The PDK used here is ASAP7 with modified .lib files: the timing, capacitance and power values were changed, while the .lef, .gds and wire RC files are unchanged. All results below are for the modified .lib, and differ from what the original PDK gives.

<file path="config.mk">
export PLATFORM = asap7
export DESIGN_NAME = multicycle_controller
export DESIGN_NICKNAME = d
export VERILOG_FILES = /design/src/rtl/multicycle_controller.sv
export SDC_FILE = /design/constraint.sdc
export NUM_CORES = 1
export LEC_CHECK = 0
export BC_NLDM_LIB_FILES = /design/modified/asap7sc7p5t_AO_RVT_FF_nldm_211120.lib /design/modified/asap7sc7p5t_INVBUF_RVT_FF_nldm_220122.lib /design/modified/asap7sc7p5t_OA_RVT_FF_nldm_211120.lib /design/modified/asap7sc7p5t_SIMPLE_RVT_FF_nldm_211120.lib /design/modified/asap7sc7p5t_SEQ_RVT_FF_nldm_220123.lib
export BUFFER_PORTS_ARGS = -buffer_cell BUFx2_ASAP7_75t_R
export CAP_MARGIN = 20
export CORE_ASPECT_RATIO = 1.2
export CORE_MARGIN = 0.75
export CORE_UTILIZATION = 53
export CORNER = BC
export CTS_BUF_LIST = BUFx8_ASAP7_75t_R
export DETAILED_ROUTE_END_ITERATION = 10
export GPL_ROUTABILITY_DRIVEN = 0
export PLACE_DENSITY_LB_ADDON = 0.3
export SYNTH_ARGS = -nofsm -noshare
export SYNTH_HDL_FRONTEND = slang
export SYNTH_SLANG_ARGS = --single-unit
</file>
<file path="constraint.sdc">
# times in ps, capacitances in fF
create_clock -name clk -period 250 [get_ports clk]
set_clock_uncertainty 20 [all_clocks]
set_input_delay 12.5 -clock clk [delete_from_list [all_inputs] [get_ports clk]]
set_output_delay 12.5 -clock clk [all_outputs]
set_load 5 [all_outputs]
</file>
<file path="src/rtl/multicycle_controller.sv">
// Multicycle RV32I control FSM: sequences fetch/decode/execute/memory/writeback phases.
// Latency: lw 5, sw 4, R/I/jal/lui 4, jalr 5, branch/auipc 3 cycles with zero-wait memory.
// Backpressure: FETCH, MEMREAD and MEMWRITE hold with stable requests until MemReady.
module multicycle_controller (
  input  logic       clk,
  input  logic       reset,
  input  logic [6:0] op,
  input  logic [2:0] funct3,
  input  logic       Zero,
  input  logic       Lt,
  input  logic       Ltu,
  input  logic       MemReady,
  output logic       PCWrite,
  output logic       AdrSrc,
  output logic       MemReq,
  output logic       MemWrite,
  output logic       IRWrite,
  output logic [1:0] ResultSrc,
  output logic [1:0] ALUSrcA,
  output logic [1:0] ALUSrcB,
  output logic [1:0] ALUOp,
  output logic [2:0] ImmSrc,
  output logic       RegWrite,
  output logic       unsign,
  output logic       InstrDone,
  output logic       Illegal
);

  // RV32I major opcodes handled by this controller
  localparam logic [6:0] OP_LOAD   = 7'b0000011;
  localparam logic [6:0] OP_STORE  = 7'b0100011;
  localparam logic [6:0] OP_REG    = 7'b0110011;
  localparam logic [6:0] OP_IMM    = 7'b0010011;
  localparam logic [6:0] OP_BRANCH = 7'b1100011;
  localparam logic [6:0] OP_JAL    = 7'b1101111;
  localparam logic [6:0] OP_JALR   = 7'b1100111;
  localparam logic [6:0] OP_LUI    = 7'b0110111;
  localparam logic [6:0] OP_AUIPC  = 7'b0010111;

  // ALU source / op encodings
  localparam logic [1:0] SRCA_PC    = 2'b00;
  localparam logic [1:0] SRCA_OLDPC = 2'b01;
  localparam logic [1:0] SRCA_RS1   = 2'b10;
  localparam logic [1:0] SRCA_ZERO  = 2'b11;
  localparam logic [1:0] SRCB_RS2   = 2'b00;
  localparam logic [1:0] SRCB_IMM   = 2'b01;
  localparam logic [1:0] SRCB_FOUR  = 2'b10;
  localparam logic [1:0] ALU_ADD    = 2'b00;
  localparam logic [1:0] ALU_SUB    = 2'b01;
  localparam logic [1:0] ALU_FUNCT  = 2'b10;
  localparam logic [1:0] ALU_CMP    = 2'b11;
  localparam logic [1:0] RES_ALUOUT = 2'b00;
  localparam logic [1:0] RES_DATA   = 2'b01;
  localparam logic [1:0] RES_ALURES = 2'b10;

  typedef enum logic [3:0] {
    S_FETCH    = 4'd0,
    S_DECODE   = 4'd1,
    S_MEMADR   = 4'd2,
    S_MEMREAD  = 4'd3,
    S_MEMWB    = 4'd4,
    S_MEMWRITE = 4'd5,
    S_EXECR    = 4'd6,
    S_EXECI    = 4'd7,
    S_ALUWB    = 4'd8,
    S_JAL      = 4'd9,
    S_JALR1    = 4'd10,
    S_JALR2    = 4'd11,
    S_BRANCH   = 4'd12,
    S_LUI      = 4'd13,
    S_TRAP     = 4'd14
  } state_t;

  state_t r_state;
  state_t w_next;

  // Branch funct3 010/011 are unassigned encodings and trap
  logic w_bad_branch;
  logic w_cond;
  logic w_taken;

  // Unqualified per-state decodes; enables are gated by reset at the ports
  logic       w_pcwrite;
  logic       w_adrsrc;
  logic       w_memreq;
  logic       w_memwrite;
  logic       w_irwrite;
  logic       w_regwrite;
  logic       w_instrdone;
  logic       w_illegal;
  logic [1:0] w_resultsrc;
  logic [1:0] w_alusrca;
  logic [1:0] w_alusrcb;
  logic [1:0] w_aluop;

  assign w_bad_branch = (funct3[2:1] == 2'b01);

  // State register; reset forces FETCH immediately, abandoning any instruction
  always_ff @(posedge clk or posedge reset) begin
    if (reset) begin
      r_state <= S_FETCH;
    end else begin
      r_state <= w_next;
    end
  end

  // Next-state: memory states hold for MemReady, DECODE dispatches on opcode
  always_comb begin
    w_next = r_state;
    case (r_state)
      S_FETCH:    w_next = MemReady ? S_DECODE : S_FETCH;
      S_DECODE: begin
        case (op)
          OP_LOAD,
          OP_STORE:  w_next = S_MEMADR;
          OP_REG:    w_next = S_EXECR;
          OP_IMM:    w_next = S_EXECI;
          OP_BRANCH: w_next = w_bad_branch ? S_TRAP : S_BRANCH;
          OP_JAL:    w_next = S_JAL;
          OP_JALR:   w_next = S_JALR1;
          OP_LUI:    w_next = S_LUI;
          OP_AUIPC:  w_next = S_ALUWB;   // ALUOut already holds OldPC+imm
          default:   w_next = S_TRAP;
        endcase
      end
      S_MEMADR:   w_next = (op == OP_STORE) ? S_MEMWRITE : S_MEMREAD;
      S_MEMREAD:  w_next = MemReady ? S_MEMWB : S_MEMREAD;
      S_MEMWB:    w_next = S_FETCH;
      S_MEMWRITE: w_next = MemReady ? S_FETCH : S_MEMWRITE;
      S_EXECR:    w_next = S_ALUWB;
      S_EXECI:    w_next = S_ALUWB;
      S_ALUWB:    w_next = S_FETCH;
      S_JAL:      w_next = S_ALUWB;
      S_JALR1:    w_next = S_JALR2;
      S_JALR2:    w_next = S_ALUWB;
      S_BRANCH:   w_next = S_FETCH;
      S_LUI:      w_next = S_ALUWB;
      S_TRAP:     w_next = S_TRAP;
      default:    w_next = S_FETCH;
    endcase
  end

  // Branch resolution: funct3[2:1] picks the flag, funct3[0] inverts it
  always_comb begin
    w_cond = 1'b0;
    case (funct3[2:1])
      2'b00:   w_cond = Zero;
      2'b10:   w_cond = Lt;
      2'b11:   w_cond = Ltu;
      default: w_cond = 1'b0;
    endcase
    w_taken = ~w_bad_branch & (w_cond ^ funct3[0]);
  end

  // Per-state datapath selects and enables (Moore, except MemReady/branch gating)
  always_comb begin
    w_pcwrite   = 1'b0;
    w_adrsrc    = 1'b0;
    w_memreq    = 1'b0;
    w_memwrite  = 1'b0;
    w_irwrite   = 1'b0;
    w_regwrite  = 1'b0;
    w_instrdone = 1'b0;
    w_illegal   = 1'b0;
    w_resultsrc = RES_ALUOUT;
    w_alusrca   = SRCA_PC;
    w_alusrcb   = SRCB_RS2;
    w_aluop     = ALU_ADD;
    case (r_state)
      S_FETCH: begin
        w_memreq    = 1'b1;
        w_alusrca   = SRCA_PC;
        w_alusrcb   = SRCB_FOUR;
        w_aluop     = ALU_ADD;
        w_resultsrc = RES_ALURES;
        // PC+4 and IR load only on the cycle the fetch completes
        w_irwrite   = MemReady;
        w_pcwrite   = MemReady;
      end
      S_DECODE: begin
        // Precompute branch/jal/auipc target into ALUOut
        w_alusrca = SRCA_OLDPC;
        w_alusrcb = SRCB_IMM;
        w_aluop   = ALU_ADD;
      end
      S_MEMADR: begin
        w_alusrca = SRCA_RS1;
        w_alusrcb = SRCB_IMM;
        w_aluop   = ALU_ADD;
      end
      S_MEMREAD: begin
        w_adrsrc    = 1'b1;
        w_resultsrc = RES_ALUOUT;
        w_memreq    = 1'b1;
      end
      S_MEMWB: begin
        w_resultsrc = RES_DATA;
        w_regwrite  = 1'b1;
        w_instrdone = 1'b1;
      end
      S_MEMWRITE: begin
        w_adrsrc    = 1'b1;
        w_resultsrc = RES_ALUOUT;
        w_memreq    = 1'b1;
        w_memwrite  = 1'b1;
        w_instrdone = MemReady;
      end
      S_EXECR: begin
        w_alusrca = SRCA_RS1;
        w_alusrcb = SRCB_RS2;
        w_aluop   = ALU_FUNCT;
      end
      S_EXECI: begin
        w_alusrca = SRCA_RS1;
        w_alusrcb = SRCB_IMM;
        w_aluop   = ALU_FUNCT;
      end
      S_ALUWB: begin
        w_resultsrc = RES_ALUOUT;
        w_regwrite  = 1'b1;
        w_instrdone = 1'b1;
      end
      S_JAL, S_JALR2: begin
        // Link value OldPC+4 computed while PC loads the target from ALUOut
        w_alusrca   = SRCA_OLDPC;
        w_alusrcb   = SRCB_FOUR;
        w_aluop     = ALU_ADD;
        w_resultsrc = RES_ALUOUT;
        w_pcwrite   = 1'b1;
      end
      S_JALR1: begin
        w_alusrca = SRCA_RS1;
        w_alusrcb = SRCB_IMM;
        w_aluop   = ALU_ADD;
      end
      S_BRANCH: begin
        w_alusrca   = SRCA_RS1;
        w_alusrcb   = SRCB_RS2;
        w_resultsrc = RES_ALUOUT;
        w_aluop     = (funct3[2:1] == 2'b00) ? ALU_SUB : ALU_CMP;
        w_pcwrite   = w_taken;
        w_instrdone = 1'b1;
      end
      S_LUI: begin
        w_alusrca = SRCA_ZERO;
        w_alusrcb = SRCB_IMM;
        w_aluop   = ALU_ADD;
      end
      S_TRAP: begin
        w_illegal = 1'b1;
      end
      default: begin
        w_illegal = 1'b0;
      end
    endcase
  end

  // Immediate format select decoded straight from the instruction fields
  always_comb begin
    ImmSrc = 3'b000;
    case (op)
      OP_IMM:           ImmSrc = (funct3[1:0] == 2'b01) ? 3'b101 : 3'b000;
      OP_LUI, OP_AUIPC: ImmSrc = 3'b100;
      OP_JAL:           ImmSrc = 3'b011;
      OP_BRANCH:        ImmSrc = 3'b010;
      OP_STORE:         ImmSrc = 3'b001;
      default:          ImmSrc = 3'b000;
    endcase
  end

  // Unsigned compare for sltiu and bltu/bgeu
  always_comb begin
    unsign = 1'b0;
    if (op == OP_IMM && funct3[1:0] == 2'b11) begin
      unsign = 1'b1;
    end else if (op == OP_BRANCH && funct3[2:1] == 2'b11) begin
      unsign = 1'b1;
    end
  end

  // While reset is held every write/request is suppressed at once
  assign PCWrite   = w_pcwrite   & ~reset;
  assign IRWrite   = w_irwrite   & ~reset;
  assign MemReq    = w_memreq    & ~reset;
  assign MemWrite  = w_memwrite  & ~reset;
  assign RegWrite  = w_regwrite  & ~reset;
  assign InstrDone = w_instrdone & ~reset;
  assign Illegal   = w_illegal   & ~reset;
  assign AdrSrc    = w_adrsrc;
  assign ResultSrc = w_resultsrc;
  assign ALUSrcA   = w_alusrca;
  assign ALUSrcB   = w_alusrcb;
  assign ALUOp     = w_aluop;

endmodule

</file>
<file path="asap7_excerpts/config.mk">
# Some lines of asap7/config.mk
# The design's config.mk overrides what is set with ?=.
export DONT_USE_CELLS          = *x1p*_ASAP7* *xp*_ASAP7*
export DONT_USE_CELLS          += SDF* ICG*
export PLACE_DENSITY ?= 0.60
export MIN_ROUTING_LAYER       ?= M2
export MIN_CLK_ROUTING_LAYER   ?= M4
export MAX_ROUTING_LAYER       ?= M7
</file>
<file path="asap7_excerpts/tech.lef">
# Some lines of asap7/lef/asap7_tech_1x_201209.lef
LAYER M2
  TYPE ROUTING ;
  DIRECTION HORIZONTAL ;
  WIDTH 0.018 ;
  PITCH 0.045 0.036 ;
END M2
LAYER M3
  TYPE ROUTING ;
  DIRECTION VERTICAL ;
  PITCH 0.036 ;
  WIDTH 0.018 ;
END M3
LAYER M4
  TYPE ROUTING ;
  DIRECTION HORIZONTAL ;
  PITCH 0.048 ;
  WIDTH 0.024 ;
END M4
LAYER M5
  TYPE ROUTING ;
  DIRECTION VERTICAL ;
  PITCH 0.048 ;
  WIDTH 0.024 ;
END M5
LAYER M6
  TYPE ROUTING ;
  DIRECTION HORIZONTAL ;
  PITCH 0.064 ;
  WIDTH 0.032 ;
END M6
LAYER M7
  TYPE ROUTING ;
  DIRECTION VERTICAL ;
  PITCH 0.064 ;
  WIDTH 0.032 ;
  TYPE ROUTING ;
  DIRECTION VERTICAL ;
END M7
# Some lines of asap7/lef/asap7sc7p5t_28_R_1x_220121a.lef
SITE asap7sc7p5t
  CLASS CORE ;
  SIZE 0.054 BY 0.270 ;
END asap7sc7p5t
</file>
<file path="asap7_excerpts/setRC.tcl">
# Some lines of asap7/setRC.tcl
# Resistance in kohm and capacitance in fF, per um of wire. Final timing uses extracted values instead.
set_layer_rc -layer M2 -resistance 4.62311E-02 -capacitance 1.84542E-01
set_layer_rc -layer M3 -resistance 3.63251E-02 -capacitance 1.53955E-01
set_layer_rc -layer M4 -resistance 2.03083E-02 -capacitance 1.89434E-01
set_layer_rc -layer M5 -resistance 1.93005E-02 -capacitance 1.71593E-01
set_layer_rc -layer M6 -resistance 1.18619E-02 -capacitance 1.76146E-01
set_layer_rc -layer M7 -resistance 1.25311E-02 -capacitance 1.47030E-01
set_wire_rc -signal -resistance 3.23151E-02 -capacitance 1.73323E-01
set_wire_rc -clock -resistance 5.13971E-02 -capacitance 1.44549E-01
</file>
<file path="asap7_excerpts/modified/cells.lib">
/* Modified .lib (not the original ASAP7 values) */
/* An excerpt, not the whole library; the values are the modified ones that the flow read. Cells:
   for some kinds of gate, the type with the most instances after synthesis of run 1. It also covers
   part of the worst setup path after layout of run 1. Some of that path's arcs have their delay
   table, with only the index points near the path's slews and loads. Further tables are examples,
   with their first few index points only. All files have the units and conditions of the first.
   Everything else is left out. */
/* /design/modified/asap7sc7p5t_AO_RVT_FF_nldm_211120.lib (modified) */
library (asap7sc7p5t_AO_RVT_FF_nldm_211120) {
  delay_model : table_lookup;
  capacitive_load_unit (1,ff);
  leakage_power_unit : "1pW";
  time_unit : "1ps";
  voltage_unit : "1V";
  nom_voltage : 0.77;
  lu_table_template (delay_template_7x7_x1) {
    variable_1 : input_net_transition;
    variable_2 : total_output_net_capacitance;
  }
  power_lut_template (power_template_7x7_x1) {
    variable_1 : input_transition_time;
    variable_2 : total_output_net_capacitance;
  }
  cell (AO21x1_ASAP7_75t_R) {
    area : 0.08748;
    leakage_power () {
      value : 54.9501;
    }
    pin (Y) {
      direction : output;
      function : "(A1 * A2) + (B)";
      timing () {
        related_pin : "A1";
        timing_sense : positive_unate;
        timing_type : combinational;
        cell_rise (delay_template_7x7_x1) {
          index_1 ("5, 10, 20");
          index_2 ("0.72, 1.44, 2.88");
          values ( \
            "15.3819, 18.2195, 23.3021", \
            "16.4771, 19.3194, 24.3953", \
            "18.2905, 21.1848, 26.3146" \
          );
        }
      }
      internal_power () {
        related_pin : "B";
        when : "(!A1 * !A2)";
        rise_power (power_template_7x7_x1) {
          index_1 ("5, 10, 20");
          index_2 ("0.72, 1.44, 2.88");
          values ( \
            "0.145739, 0.152595, 0.158541", \
            "0.138741, 0.144383, 0.150537", \
            "0.134644, 0.139758, 0.146257" \
          );
        }
      }
    }
    pin (A1) {
      direction : input;
      capacitance : 0.458806;
      rise_capacitance : 0.458806;
      fall_capacitance : 0.452582;
    }
    pin (A2) {
      direction : input;
      capacitance : 0.469288;
      rise_capacitance : 0.469288;
      fall_capacitance : 0.469161;
    }
    pin (B) {
      direction : input;
      capacitance : 0.469503;
      rise_capacitance : 0.463845;
      fall_capacitance : 0.469503;
    }
  }
}
/* /design/modified/asap7sc7p5t_INVBUF_RVT_FF_nldm_220122.lib (modified) */
library (asap7sc7p5t_INVBUF_RVT_FF_nldm_211120) {
  lu_table_template (delay_template_7x7_x1) {
    variable_1 : input_net_transition;
    variable_2 : total_output_net_capacitance;
  }
  cell (BUFx2_ASAP7_75t_R) {
    area : 0.0729;
    leakage_power () {
      value : 61.7548;
    }
    pin (Y) {
      direction : output;
      function : "A";
    }
    pin (A) {
      direction : input;
      capacitance : 0.450093;
      rise_capacitance : 0.450093;
      fall_capacitance : 0.449831;
    }
  }
  cell (BUFx3_ASAP7_75t_R) {
    area : 0.08748;
    pin (Y) {
      direction : output;
      function : "A";
      timing () {
        related_pin : "A";
        timing_sense : positive_unate;
        timing_type : combinational;
        cell_rise (delay_template_7x7_x1) {
          index_1 ("5, 10, 20");
          index_2 ("2.88, 5.76");
          values ( \
            "15.1286, 18.4321", \
            "16.8465, 20.1374", \
            "19.9443, 23.2496" \
          );
        }
      }
    }
    pin (A) {
      direction : input;
      capacitance : 0.54094;
      rise_capacitance : 0.540825;
      fall_capacitance : 0.54094;
    }
  }
  cell (BUFx6f_ASAP7_75t_R) {
    area : 0.1458;
    pin (Y) {
      direction : output;
      function : "A";
      timing () {
        related_pin : "A";
        timing_sense : positive_unate;
        timing_type : combinational;
        cell_fall (delay_template_7x7_x1) {
          index_1 ("5, 10, 20, 40, 80");
          index_2 ("2.88, 5.76, 11.52");
          values ( \
            "13.2948, 15.154, 18.2784", \
            "15.2362, 17.0819, 20.2293", \
            "18.7423, 20.6166, 23.7063", \
            "23.7744, 25.7526, 28.9856", \
            "30.8328, 32.984, 36.461" \
          );
        }
      }
    }
    pin (A) {
      direction : input;
      capacitance : 1.03986;
      rise_capacitance : 1.03986;
      fall_capacitance : 1.0371;
    }
  }
  cell (INVx1_ASAP7_75t_R) {
    area : 0.04374;
    leakage_power () {
      value : 20.8744;
    }
    pin (Y) {
      direction : output;
      function : "!A";
      timing () {
        related_pin : "A";
        timing_sense : negative_unate;
        timing_type : combinational;
        cell_rise (delay_template_7x7_x1) {
          index_1 ("10, 20, 40");
          index_2 ("0.72, 1.44, 2.88");
          values ( \
            "11.5067, 15.264, 21.9035", \
            "15.1142, 20.105, 27.9693", \
            "20.1537, 26.772, 37.3068" \
          );
        }
      }
    }
    pin (A) {
      direction : input;
      capacitance : 0.629019;
      rise_capacitance : 0.628984;
      fall_capacitance : 0.629019;
    }
  }
}
/* /design/modified/asap7sc7p5t_OA_RVT_FF_nldm_211120.lib (modified) */
library (asap7sc7p5t_OA_RVT_FF_nldm_211120) {
  lu_table_template (delay_template_7x7_x1) {
    variable_1 : input_net_transition;
    variable_2 : total_output_net_capacitance;
  }
  cell (OA21x2_ASAP7_75t_R) {
    area : 0.10206;
    leakage_power () {
      value : 75.7715;
    }
    pin (Y) {
      direction : output;
      function : "(A1 * B) + (A2 * B)";
      timing () {
        related_pin : "A1";
        timing_sense : positive_unate;
        timing_type : combinational;
        cell_rise (delay_template_7x7_x1) {
          index_1 ("5, 10, 20");
          index_2 ("1.44, 2.88");
          values ( \
            "19.2517, 22.3666", \
            "21.0506, 24.1662", \
            "24.4996, 27.5831" \
          );
        }
      }
    }
    pin (A1) {
      direction : input;
      capacitance : 0.513236;
      rise_capacitance : 0.5064;
      fall_capacitance : 0.513236;
    }
    pin (A2) {
      direction : input;
      capacitance : 0.538247;
      rise_capacitance : 0.538247;
      fall_capacitance : 0.538189;
    }
    pin (B) {
      direction : input;
      capacitance : 0.528146;
      rise_capacitance : 0.528146;
      fall_capacitance : 0.522279;
    }
  }
}
/* /design/modified/asap7sc7p5t_SIMPLE_RVT_FF_nldm_211120.lib (modified) */
library (asap7sc7p5t_SIMPLE_RVT_FF_nldm_250407) {
  lu_table_template (delay_template_7x7) {
    variable_1 : input_net_transition;
    variable_2 : total_output_net_capacitance;
  }
  power_lut_template (power_template_7x7) {
    variable_1 : input_transition_time;
    variable_2 : total_output_net_capacitance;
  }
  cell (AND3x1_ASAP7_75t_R) {
    area : 0.08748;
    cell_leakage_power : 50.941;
    leakage_power () {
      value : 50.941;
    }
    pin (Y) {
      direction : output;
      function : "(A * B * C)";
      timing () {
        related_pin : "A";
        timing_sense : positive_unate;
        timing_type : combinational;
        cell_rise (delay_template_7x7) {
          index_1 ("5, 10");
          index_2 ("0.72, 1.44, 2.88");
          values ( \
            "22.2878, 25.9102, 32.0955", \
            "24.0647, 27.6668, 33.8426" \
          );
        }
      }
      internal_power () {
        related_pin : "C";
        rise_power (power_template_7x7) {
          index_1 ("5, 10, 20");
          index_2 ("0.72, 1.44");
          values ( \
            "0.456277, 0.468668", \
            "0.442823, 0.455081", \
            "0.43034, 0.438359" \
          );
        }
      }
    }
    pin (A) {
      direction : input;
      capacitance : 0.476925;
      rise_capacitance : 0.476268;
      fall_capacitance : 0.476925;
    }
    pin (B) {
      direction : input;
      capacitance : 0.447086;
      rise_capacitance : 0.447086;
      fall_capacitance : 0.438931;
    }
    pin (C) {
      direction : input;
      capacitance : 0.471154;
      rise_capacitance : 0.471154;
      fall_capacitance : 0.462439;
    }
  }
  cell (MAJx2_ASAP7_75t_R) {
    area : 0.13122;
    cell_leakage_power : 74.1345;
    leakage_power () {
      value : 74.1345;
    }
    pin (Y) {
      direction : output;
      function : "(A * B) + (A * C) + (B * C)";
      timing () {
        related_pin : "A";
        timing_sense : positive_unate;
        timing_type : combinational;
        cell_rise (delay_template_7x7) {
          index_1 ("5, 10");
          index_2 ("1.44, 2.88, 5.76");
          values ( \
            "26.7933, 30.9386, 38.0299", \
            "29.1219, 33.2608, 40.3349" \
          );
        }
      }
    }
    pin (A) {
      direction : input;
      capacitance : 0.501668;
      rise_capacitance : 0.501668;
      fall_capacitance : 0.501435;
    }
    pin (B) {
      direction : input;
      capacitance : 0.950532;
      rise_capacitance : 0.942134;
      fall_capacitance : 0.950532;
    }
    pin (C) {
      direction : input;
      capacitance : 0.818566;
      rise_capacitance : 0.816628;
      fall_capacitance : 0.818566;
    }
  }
  cell (NAND2x1_ASAP7_75t_R) {
    area : 0.08748;
    cell_leakage_power : 36.5114;
    leakage_power () {
      value : 36.5114;
    }
    pin (Y) {
      direction : output;
      function : "(!A) + (!B)";
      timing () {
        related_pin : "A";
        timing_sense : negative_unate;
        timing_type : combinational;
        cell_rise (delay_template_7x7) {
          index_1 ("5, 10");
          index_2 ("0.72, 1.44, 2.88");
          values ( \
            "14.114, 17.7581, 24.8417", \
            "17.097, 20.7629, 27.8948" \
          );
        }
      }
    }
    pin (A) {
      direction : input;
      capacitance : 1.06819;
      rise_capacitance : 1.06819;
      fall_capacitance : 1.03486;
    }
    pin (B) {
      direction : input;
      capacitance : 1.06974;
      rise_capacitance : 1.06815;
      fall_capacitance : 1.06974;
    }
  }
  cell (NOR2x1_ASAP7_75t_R) {
    area : 0.08748;
    cell_leakage_power : 24.3126;
    leakage_power () {
      value : 24.3126;
    }
    pin (Y) {
      direction : output;
      function : "(!A * !B)";
      timing () {
        related_pin : "A";
        timing_sense : negative_unate;
        timing_type : combinational;
        cell_rise (delay_template_7x7) {
          index_1 ("5, 10");
          index_2 ("0.72, 1.44, 2.88");
          values ( \
            "11.3263, 14.4797, 20.6474", \
            "13.3608, 16.6148, 22.8134" \
          );
        }
      }
    }
    pin (A) {
      direction : input;
      capacitance : 0.91513;
      rise_capacitance : 0.88431;
      fall_capacitance : 0.91513;
    }
    pin (B) {
      direction : input;
      capacitance : 0.92752;
      rise_capacitance : 0.92752;
      fall_capacitance : 0.925873;
    }
  }
  cell (OR3x1_ASAP7_75t_R) {
    area : 0.08748;
    cell_leakage_power : 34.2191;
    leakage_power () {
      value : 34.2191;
    }
    pin (Y) {
      direction : output;
      function : "(A) + (B) + (C)";
    }
    pin (A) {
      direction : input;
      capacitance : 0.503345;
      rise_capacitance : 0.503345;
      fall_capacitance : 0.5024;
    }
    pin (B) {
      direction : input;
      capacitance : 0.472154;
      rise_capacitance : 0.463124;
      fall_capacitance : 0.472154;
    }
    pin (C) {
      direction : input;
      capacitance : 0.497626;
      rise_capacitance : 0.487536;
      fall_capacitance : 0.497626;
    }
  }
  cell (OR5x1_ASAP7_75t_R) {
    area : 0.11664;
    pin (Y) {
      direction : output;
      function : "(A) + (B) + (C) + (D) + (E)";
      timing () {
        related_pin : "E";
        timing_sense : positive_unate;
        timing_type : combinational;
        cell_fall (delay_template_7x7) {
          index_1 ("5, 10, 20");
          index_2 ("0.72, 1.44, 2.88");
          values ( \
            "54.8244, 60.3491, 69.3129", \
            "56.2784, 61.7893, 70.7721", \
            "58.809, 64.3243, 73.2945" \
          );
        }
      }
    }
    pin (A) {
      direction : input;
      capacitance : 0.436852;
      rise_capacitance : 0.436852;
      fall_capacitance : 0.435386;
    }
    pin (B) {
      direction : input;
      capacitance : 0.402308;
      rise_capacitance : 0.393535;
      fall_capacitance : 0.402308;
    }
    pin (C) {
      direction : input;
      capacitance : 0.400765;
      rise_capacitance : 0.391566;
      fall_capacitance : 0.400765;
    }
    pin (D) {
      direction : input;
      capacitance : 0.401078;
      rise_capacitance : 0.391164;
      fall_capacitance : 0.401078;
    }
    pin (E) {
      direction : input;
      capacitance : 0.43247;
      rise_capacitance : 0.421925;
      fall_capacitance : 0.43247;
    }
  }
  cell (TIEHIx1_ASAP7_75t_R) {
    area : 0.04374;
    cell_leakage_power : 0.769713;
    leakage_power () {
      value : 0.769713;
    }
    pin (H) {
      direction : output;
      function : "1";
    }
  }
  cell (XNOR2x2_ASAP7_75t_R) {
    area : 0.16038;
    cell_leakage_power : 69.4643;
    leakage_power () {
      value : 69.4643;
    }
    pin (Y) {
      direction : output;
      function : "(A * B) + (!A * !B)";
      timing () {
        related_pin : "A";
        timing_sense : non_unate;
        timing_type : combinational;
        cell_rise (delay_template_7x7) {
          index_1 ("5, 10");
          index_2 ("1.44, 2.88");
          values ( \
            "25.9191, 28.7534", \
            "27.3634, 30.2044" \
          );
        }
      }
    }
    pin (A) {
      direction : input;
      capacitance : 0.919904;
      rise_capacitance : 0.914455;
      fall_capacitance : 0.919904;
    }
    pin (B) {
      direction : input;
      capacitance : 0.862189;
      rise_capacitance : 0.862189;
      fall_capacitance : 0.780484;
    }
  }
}
/* /design/modified/asap7sc7p5t_SEQ_RVT_FF_nldm_220123.lib (modified) */
library (asap7sc7p5t_SEQ_RVT_FF_nldm_220123) {
  lu_table_template (delay_template_7x7) {
    variable_1 : input_net_transition;
    variable_2 : total_output_net_capacitance;
  }
  power_lut_template (passive_power_template_7x1) {
    variable_1 : input_transition_time;
  }
  cell (DFFASRHQNx1_ASAP7_75t_R) {
    area : 0.37908;
    leakage_power () {
      value : 139.19;
    }
    pin (QN) {
      direction : output;
      function : "IQN";
      timing () {
        related_pin : "CLK";
        timing_sense : non_unate;
        timing_type : rising_edge;
        cell_fall (delay_template_7x7) {
          index_1 ("5, 10");
          index_2 ("0.72, 1.44, 2.88");
          values ( \
            "53.3227, 59.0434, 68.2646", \
            "55.5597, 61.2877, 70.51" \
          );
        }
      }
    }
    pin (CLK) {
      direction : input;
      capacitance : 0.447805;
      rise_capacitance : 0.447805;
      fall_capacitance : 0.447633;
      internal_power () {
        when : "(!D * !RESETN * !SETN * !QN)";
        rise_power (passive_power_template_7x1) {
          index_1 ("5, 10");
          values ( \
            "0.35457, 0.34944" \
          );
        }
      }
    }
    pin (D) {
      direction : input;
      capacitance : 0.554852;
      rise_capacitance : 0.554852;
      fall_capacitance : 0.552255;
    }
    pin (RESETN) {
      direction : input;
      capacitance : 0.714589;
      rise_capacitance : 0.714589;
      fall_capacitance : 0.71227;
    }
    pin (SETN) {
      direction : input;
      capacitance : 1.03637;
      rise_capacitance : 1.03428;
      fall_capacitance : 1.03637;
    }
    ff (IQN,IQNN) {
      clear : "!SETN";
      clocked_on : "CLK";
      next_state : "!D";
      preset : "!RESETN";
    }
  }
}
</file>
(results with the modified .lib)
# Word-level counts from Yosys, hierarchy flattened
# Index checks and enable logic that the tools add are counted.
# totals
register_bits,4
latch_bits,0
mem_bits_rw,0
rom_bits,0
inputBits,16
output_inout_bits,20
memories,0
# op_classes
add_sub_neg,0
mul,0
div_mod_pow,0
order_cmp,0
eq_ne,28
shifts,0
muxes,25
bitwise,11
reduce_logical,17
# ops
cell,count
$pmux W4 S8,2
$eq A4 B4 Y1 const B,7
$eq A7 B6 Y1 const B,3
$eq A7 B7 Y1 const B,3
$eq A4 B3 Y1 const B,4
$pmux W3 S5,1
$reduce_or A5 Y1,3
$eq A7 B5 Y1 const B,2
$mux W3,4
$pmux W2 S2,3
$reduce_or A2 Y1,6
$reduce_or A3 Y1,4
$mux W1,9
$and A1 B1 Y1,8
$eq A4 B2 Y1 const B,2
$eq A7 B2 Y1 const B,1
$eq A2 B2 Y1 const B,3
$pmux W1 S3,2
$pmux W2 S3,1
$eq A2 B1 Y1 const B,2
$eq A4 B1 Y1 const B,1
$logic_not A4 Y1,1
$mux W2,2
$logic_and A1 B1 Y1,2
other kinds (4),5

# Longest topological paths before layout
# Gate-level depths: netlist of run 1.
# logic_depth
word_depth,6
ltp_mapped,7
mapped_depth_nobuf,5

# Least setup slack after synthesis of run 1
# OpenSTA, ideal clock, no wires.
# synth_path
path_kind,flip-flop to output port
startpoint,register r_state[1]
endpoint,output port Illegal
arrival_ps,208.2
slack_ps,9.3
stages_incl_launch_ff,5
n_path_buf,2
path_cell_list,DFFASRHQNx1 BUFx3 BUFx2 OR5x1 INVx1
# synth_between
elab_chain_len,3
# synth_rtl
item,line_no,rtl
from (decl),74,state_t r_state;
from (signal assigned),103,r_state <= w_next;
$eq A4 B4 Y1,169,case (r_state)
$mux W1,169,
$and A1 B1 Y1,288,assign Illegal = w_illegal & ~reset;
to (decl),26,output logic Illegal
# No other way between the ends.

# Final worst setup path of run 1
# layout_path
startpoint,register r_state[3]
endpoint,output port Illegal
# Same word-level chain as after synthesis.

# Cells and area after synthesis of run 1, for the excerpt's cell types
# synth_cell_usage
lib_cell,count,total_area_um2
AND3x1,20,1.750
AO21x1,15,1.312
INVx1,11,0.481
NOR2x1,8,0.700
OA21x2,6,0.612
BUFx2,6,0.437
DFFASRHQNx1,4,1.516
XNOR2x2,3,0.481
BUFx6f,3,0.437
BUFx3,3,0.262
OR3x1,3,0.262
NAND2x1,2,0.175
MAJx2,1,0.131
OR5x1,1,0.117
TIEHIx1,1,0.044
other types (17),40,4.724
total,127,13.443

# Worst setup path after layout of run 1, arc by arc
# With extracted wires. A load is pins plus wire; the timer also models wire resistance, so a delay can differ from the table's value at that load.
# layout_launch
path_kind,flip-flop to output port
launch_clk_at_ps,35.0
# layout_arcs
lib_cell,arc,edge_in_out,input_wire_delay_ps,input_transition_ps,load_cap_fF,cell_delay_ps
DFFASRHQNx1,CLK->QN,rise->fall,0.0,7.8,1.35,59.5
BUFx6f,A->Y,fall->fall,0.1,26.8,7.05,22.5
BUFx6f,A->Y,fall->fall,0.6,12.5,4.16,16.7
OR5x1,E->Y,fall->fall,0.4,8.4,0.92,57.3
INVx1,A->Y,fall->rise,0.1,21.3,0.73,15.5
BUFx3,A->Y,rise->rise,0.1,17.9,5.26,21.7
# layout_capture
arrival_ps,230.2
required_time_ps,217.5
slack_ps,-12.7

(results with the modified .lib)
==> results of run 1 <==
[final timing paths]
check | slack [ps] | start | endpoint | cells after the start
worst max-delay path | -13 | r_state[3] | Illegal | 5
worst min-delay path | 20 | op[5] | r_state[2] | 4
worst max register to register | 2 | r_state[1] | r_state[2] | 7
worst min register to register | 93 | r_state[3] | r_state[3] | 3
max in group asynchronous | 169 | reset | r_state[1] | 5
min in group asynchronous | 20 | reset | r_state[0] | 5
[cells by family after synthesis]
kind of cell | after synthesis | synth area share, %
AND/OR/NAND/NOR | 57 | 42.0
AO/OA/AOI/OAI | 33 | 25.6
adder cells (fa/ha/maj) | 1 | 0.976
buffers and inverters | 26 | 13.9
flip-flops | 4 | 11.3
other | 1 | 0.325
XOR/XNOR | 5 | 5.97
[cell usage after synthesis, types with 3 or more instances]
master	count	area, sq um
AND2x2_ASAP7_75t_R	6	0.525
AND2x4_ASAP7_75t_R	5	0.729
AND3x1_ASAP7_75t_R	20	1.75
AND4x1_ASAP7_75t_R	4	0.408
AO21x1_ASAP7_75t_R	15	1.31
AO221x1_ASAP7_75t_R	4	0.583
BUFx2_ASAP7_75t_R	6	0.437
BUFx3_ASAP7_75t_R	3	0.262
BUFx6f_ASAP7_75t_R	3	0.437
DFFASRHQNx1_ASAP7_75t_R	4	1.52
INVx1_ASAP7_75t_R	11	0.481
NOR2x1_ASAP7_75t_R	8	0.700
OA211x2_ASAP7_75t_R	5	0.583
OA21x2_ASAP7_75t_R	6	0.612
OR3x1_ASAP7_75t_R	3	0.262
XNOR2x2_ASAP7_75t_R	3	0.481
[final cells by class]
cell class	count	area, sq um
multi-input combinational	96	10.4
timing repair buffer	69	6.43
fill	127	3.79
sequential	4	1.52
tap	40	1.17
inverter	14	0.758
clock buffer	3	0.525
tie	4	0.175
[power by group]
group          leakage, nW  internal [W]  switching [W]  total (W)
Combinational         9.79      0.000296       0.000248   0.000545
Sequential           0.327     0.0000405     0.00000835  0.0000489
Clock                0.324     0.0000414      0.0000112  0.0000527
[repair_timing]
action                                  in CTS  in global routing
gates resized for setup                     23                 15
endpoints found under the setup margin      10                 13
gates cloned                                 1                  0
hold endpoints to repair                     4                  0
hold buffers                                 3                  0
pin swaps                                    9                  7
setup buffers                               20                  4
[through the flow]
stage | instance area [sq um] | setup slack, ps | hold WS (ps) | total power, W | std cells
after floorplan | 13.6 | 9.35 | -18.4 | 0.000393 | 130
after global placement | 16.9 | 14.0 | 5.26 | 0.000444 | 200
after detailed placement | 16.9 | 10.3 | 5.52 | 0.000448 | 200
after CTS | 20.3 | -9.72 | 18.0 | 0.000594 | 227
after global routing | 21.0 | -17.8 | 21.5 | 0.000662 | 230
final | 21.0 | -12.7 | 19.7 | 0.000646 | 230
[layer usage]
layer | track usage (%) | part of all wire, % | up-vias
M3 | 28.1 | 57 | 100
M4 | 2.91 | 8.6 | 9
M1 | - | - | 571
M2 | 21.6 | 33 | 776
M6 | 0 | 0 | 0
M7 | 0 | 0 | -
M5 | 2.03 | 1.5 | 0
[cells in the final DEF, fill, tap and decap left out, drive strengths merged]
master,n
AND2,11
AND3,20
AND4,4
AND5,2
AO21,15
AO221,4
AO32,2
BUF,72
DFFASRHQN,4
INV,14
MAJ,1
NAND2,2
NAND3,1
NOR2,9
NOR3,1
OA21,6
OA211,5
OAI21,1
OR2,2
OR3,3
OR4,1
OR5,1
TIEHI,4
XNOR2,3
XOR2,2
[worst max-delay path, delay by kind of cell (launching register included)]
kind	cells	cell delay [ps]
buffers and inverters	4	76
DFF	1	59
and+or+nand+nor	1	57
==> out/metrics.yaml, run 1 <==
place:
  placement.io_buffers: 35
  dp_hpwl_um: 239
worst_setup_path:
  worst-endpoint-arrival_ps: 230
  class_of_the_most_critical_setup_path: "reg2out"
  critical_path_required_ps: 218
  setup_crit_start_kind: "flop"
  slowest_delay_ps: 60
  worstSetupEndpointType: "primary output"
  critPathMaxFanout: 6
  crit_chain: "BUFx6f, BUFx6f, OR5x1, INVx1, BUFx3"
  critical-path-top-cell-by-count: "BUFx6f_ASAP7_75t_R"
  crit_path_top_delay_cell: "DFFASRHQNx1_ASAP7_75t_R"
yosys:
  async_set_reset_flop_share_out_of_synthesis_pct: 100
  ys_seq_elements: 4
  synth-main-ff-cell: "DFFASRHQNx1_ASAP7_75t_R"
  post_synth_instance_area_sq_um: 13.4
  synth.avg_cell_area_sq_um: 0.106
  synth-warning-count: 1
  yosysSeqAreaShare_pct: 11.3
  synth_cells: 127
  yosys.cell_types.count: 32
global_route:
  grt_remaining_overflow: 0
  grt_pass1_wl_um: 625
  pin_count_of_the_biggest_net_entering_global_routing: 9
  first_global_vias: 1418
  grt_use_total_pct: 11.5
sta:
  grt_setup_unrepaired: "yes"
  setup_viol: 7
  worst_pin_slew_ps: 47.1
  final_period_minus_worst_setup_slack_ps: 263
  post-route-period-util_pct: 105
  worst_slew_margin_rel_pct: 85.3
  hold_vio_cnt_final: 0
  drv_slew: 0
  setup_slack_ps: -12.7
  fin_setup_tns_ps: -70.5
  achievable-frequency_mhz: 3810
route:
  detail_route.wirelength.m2_um: 133
  ant_nets: 0
  routed_wire_length_per_instance_um: 1.77
  routed_wl_um: 408
  wl_m4_um: 35
  detail_route.first_pass.iterations: 3
  via_count: 1456
  wl_m3_um: 232
  route.detailed.vias_per_inst: 6.33
  drcViolationCount: 0
  drt_iter0_markers: 36
layout:
  drive_gt1_share_pct: 59.5
  count_of_inserted_antenna_diode_cells: 0
  finalNetCount: 208
  reg_top3: "r_state (4)"
  final_core_util_pct: 84.7
  areaGrowthSynthToFinish_pct: 56.2
  registers.top_by_ff_count: "r_state"
  number_of_flip_flops_under_the_largest_register_name: 4
power:
  ir_drop_worst_case_vdd_mv: 15.7
  power_per_cell_area_mw_per_mm2: 30800
  power.leakage_nw: 10.4
die:
  std_cell_rows: 20
  die-height_um: 7.02
  die_width_um: 6.10
  core_area_sq_um: 24.8
  start_util_pct: 54.2
  io-pin-count: 36
  floorplan.die_area_sq_um: 42.8
status:
  violations: "setup timing"
  outcome: "finished, violations left"
clocking:
  clkSinkCount: 4
  cts_tree: "built"
  htree_num_levels: 1
  clk-insertion-delay-late_ps: 35
  clock_path_buffers: 2
  ctsRootBufferMaster: "BUFx8_ASAP7_75t_R"
  cts.reportedPaths.clkPinSlew_ps: 8
  cts_buf_count: 3
run:
  max-cap-violations: 0
min_path:
  min-delay-path-class: "in2reg"
Power figures use the tool's default switching activity.
==> inputs of run 2 (changes only) <==
SETUP_SLACK_MARGIN = 5.0   (was not set)
TNS_END_PERCENT = 20   (was not set)
(results with the modified .lib)
==> run 2 against run 1 <==
Net effect:
- the flow still finishes with violations (setup timing)
- register-to-register slack better by 5 ps
- via count is 3.4% lower
- final cell count down 1.7%
- critical path type unchanged
- first-iteration DRC count rose by 56%
- maximum frequency rose by 1.2%
- die area is the same
- cell area decreased by 2.3%
- highest routed layer unchanged
- count of clock-buffer cells in the layout unchanged
==> out/metrics.yaml, run 2 (synthesized netlist as in run 1, its figures left out) <==
layout:
  finalNetCount: 204  # -1.9%
  drive_gt1_share_pct: 58.1  # -1.4 points
  regArea_sq_um: 1.52  # unchanged
  stdcell_area_sq_um: 20.5  # -2.3%
  final_common_cell: "BUFx3_ASAP7_75t_R"
  areaGrowthSynthToFinish_pct: 52.6
  count_of_inserted_antenna_diode_cells: 0  # unchanged
  number_of_flip_flops_under_the_largest_register_name: 4  # unchanged
  registers.top_by_ff_count: "r_state"
  final_cell_mix: "BUFx3_ASAP7_75t_R, BUFx2_ASAP7_75t_R, AND3x1_ASAP7_75t_R, AO21x1_ASAP7_75t_R, BUFx6f_ASAP7_75t_R"
  instances_no_fill: 226  # -1.7%
  reg_top3: "r_state (4)"
  final.fill_count: 127  # unchanged
  area_of_the_multi_input_gates_sq_um: 10.4  # -0.56%
power:
  combinationalPowerShare_pct: 84.0  # -0.3 points
  clock_power_share_pct: 8.2  # about the same
  internal_power_w: 0.000364  # -3.7%
  swShare_pct: 41.1  # -0.38 points
  pwr-share-seq_pct: 7.8  # +0.2 points
  ir_drop_worst_case_vdd_mv: 15.1  # -3.9%
  power_per_cell_area_mw_per_mm2: 30100  # -2.1%
  power_switching_w: 0.000254  # -5.2%
  power.leakage_nw: 10.1  # -3.1%
global_route:
  grt_remaining_overflow: 0  # unchanged
  first_global_vias: 1372  # -3.2%
  gr-usage-m2_pct: 20.1  # -1.5 points
  use_m4_pct: 2.91  # unchanged
  grt_pass1_wl_um: 593  # -5.1%
  grt_use_total_pct: 10.7  # -0.76 points
  pin_count_of_the_biggest_net_entering_global_routing: 11  # +2
  grtUsagem3_pct: 26.0  # -2.0 points
  highest_utilization_routing_layer_at_the_global_route_stage: "M3"
route:
  drcViolationCount: 0  # unchanged
  ant_nets: 0  # unchanged
  wl_m3_um: 205  # -12%
  detail_route.wirelength.m2_um: 122  # -8.3%
  drt_iter0_markers: 56  # +56%
  route.detailed.vias_per_inst: 6.22  # -1.7%
  detail_route.first_pass.iterations: 3  # unchanged
  wl_m4_um: 33  # -5.7%
  routed_wire_length_per_instance_um: 1.62  # -8.5%
  via_count: 1406  # -3.4%
  routed_wl_um: 367  # -10%
clocking:
  htree_num_levels: 1  # unchanged
  clkSinkCount: 4  # unchanged
  ctsRootBufferMaster: "BUFx8_ASAP7_75t_R"
  cts_tree: "built"
  cts.reportedPaths.clkPinSlew_ps: 7  # about the same
  cts_buf_count: 3  # unchanged
  clock_path_buffers: 2  # unchanged
  clk-insertion-delay-late_ps: 35  # about the same
status:
  violations: "setup timing"
  outcome: "finished, violations left"
min_path:
  min-delay-path-class: "in2reg"
worst_setup_path:
  worst-endpoint-arrival_ps: 227  # -3 ps
  setup_crit_start_kind: "flop"
  critical_path_required_ps: 218  # about the same
  worstSetupEndpointType: "primary output"
  critPathMaxFanout: 4  # -2
  class_of_the_most_critical_setup_path: "reg2out"
die:
  io-pin-count: 36  # unchanged
  die_width_um: 6.10  # unchanged
  std_cell_rows: 20  # unchanged
  die-height_um: 7.02  # unchanged
  start_util_pct: 54.2  # unchanged
  core_area_sq_um: 24.8  # unchanged
  floorplan.die_area_sq_um: 42.8  # unchanged
sta:
  post-route-period-util_pct: 104  # -1.3 points
  achievable-frequency_mhz: 3850  # +1.2%
  setup_viol: 8  # +1
  setup_slack_ps: -9.46  # +3.23 ps
  worst_slew_margin_rel_pct: 84.9  # -0.41 points
  grt_setup_unrepaired: "yes"
  worst_pin_slew_ps: 48.4  # +1.31 ps
  hold_vio_cnt_final: 0  # unchanged
  drv_slew: 0  # unchanged
  final_period_minus_worst_setup_slack_ps: 259  # -3.23 ps
place:
  dpl.cell_count: 200  # unchanged
  placement.io_buffers: 35  # unchanged
  placed_area_sq_um: 16.9  # unchanged
  dp_hpwl_um: 239  # unchanged
run:
  max-cap-violations: 0  # unchanged
[run 2: changes by cell type in the layout (fill, tap and decap cells not counted), sizes merged]
cell	before	now
BUF	72	68
[run 2: metal layers]
metal	up-vias	part of all wire (%)
M1	563	-
M2	740	33
M3	92	56
M4	11	9.0
M5	0	1.4
M6	0	0
M7	-	0
[run 2: timing repair]
action / 4_1_cts / 5_1_grt
endpoints found under the setup margin: 11 / 16
setup buffers: 16 / 4
pin swaps: 3 / 8
hold buffers: 3 / 0
gates resized for setup: 24 / 11
endpoints found under the hold margin: 4 / 0
[run 2: power by group through the flow]
stage	Clock (W)	Combinational [W]	Sequential [W]
finish	0.0000509	0.000519	0.0000479
global route	0.0000526	0.000535	0.0000487
CTS	0.0000516	0.000486	0.0000478
detailed placement	0	0.000399	0.0000484
global placement	0	0.000396	0.0000480
floorplan	0	0.000347	0.0000452
[run 2: path summary, 6_finish.rpt]
check	depth (start not counted)	endpoint	start	slack (ps)
setup / recovery	6	ALUOp[1]	r_state[1]	-9
hold / removal	4	r_state[2]	op[5]	19
setup reg to reg	6	r_state[0]	r_state[1]	7
hold reg to reg	3	r_state[3]	r_state[3]	87
max in group asynchronous	5	r_state[2]	reset	167
min in group asynchronous	5	r_state[0]	reset	24
[run 2: layout make-up]
cell class / instances / share of cell area (%)
multi-input combinational: 96 / 50.5
timing repair buffer: 65 / 29.3
sequential: 4 / 7.39
tap: 40 / 5.69
inverter: 14 / 3.70
clock buffer: 3 / 2.56
tie: 4 / 0.853
[run 2: critical path, stage by stage, from the launching register on]
cell and delay [ps]:
DFFASRHQNx1_ASAP7_75t_R 72, BUFx3_ASAP7_75t_R 24, NAND2x2_ASAP7_75t_R 12, OR3x1_ASAP7_75t_R 35, OA21x2_ASAP7_75t_R 18, NOR2x1_ASAP7_75t_R 11, BUFx3_ASAP7_75t_R 20
[run 2: through the flow]
step / power (W) / setup TNS, ps / hold WS (ps) / util, % / setup slack [ps]
6_report: 0.000618 / -46.0 / 19.3 / 82.8 / -9.46
5_1_grt: 0.000636 / -101 / 21.5 / 82.8 / -16.6
4_1_cts: 0.000585 / -35.6 / 17.9 / 80.2 / -9.72
3_5_place_dp: 0.000448 / 0 / 5.52 / 68.4 / 10.3
3_3_place_gp: 0.000444 / 0 / 5.26 / 68.4 / 14.0
2_1_floorplan: 0.000393 / 0 / -18.4 / - / 9.35
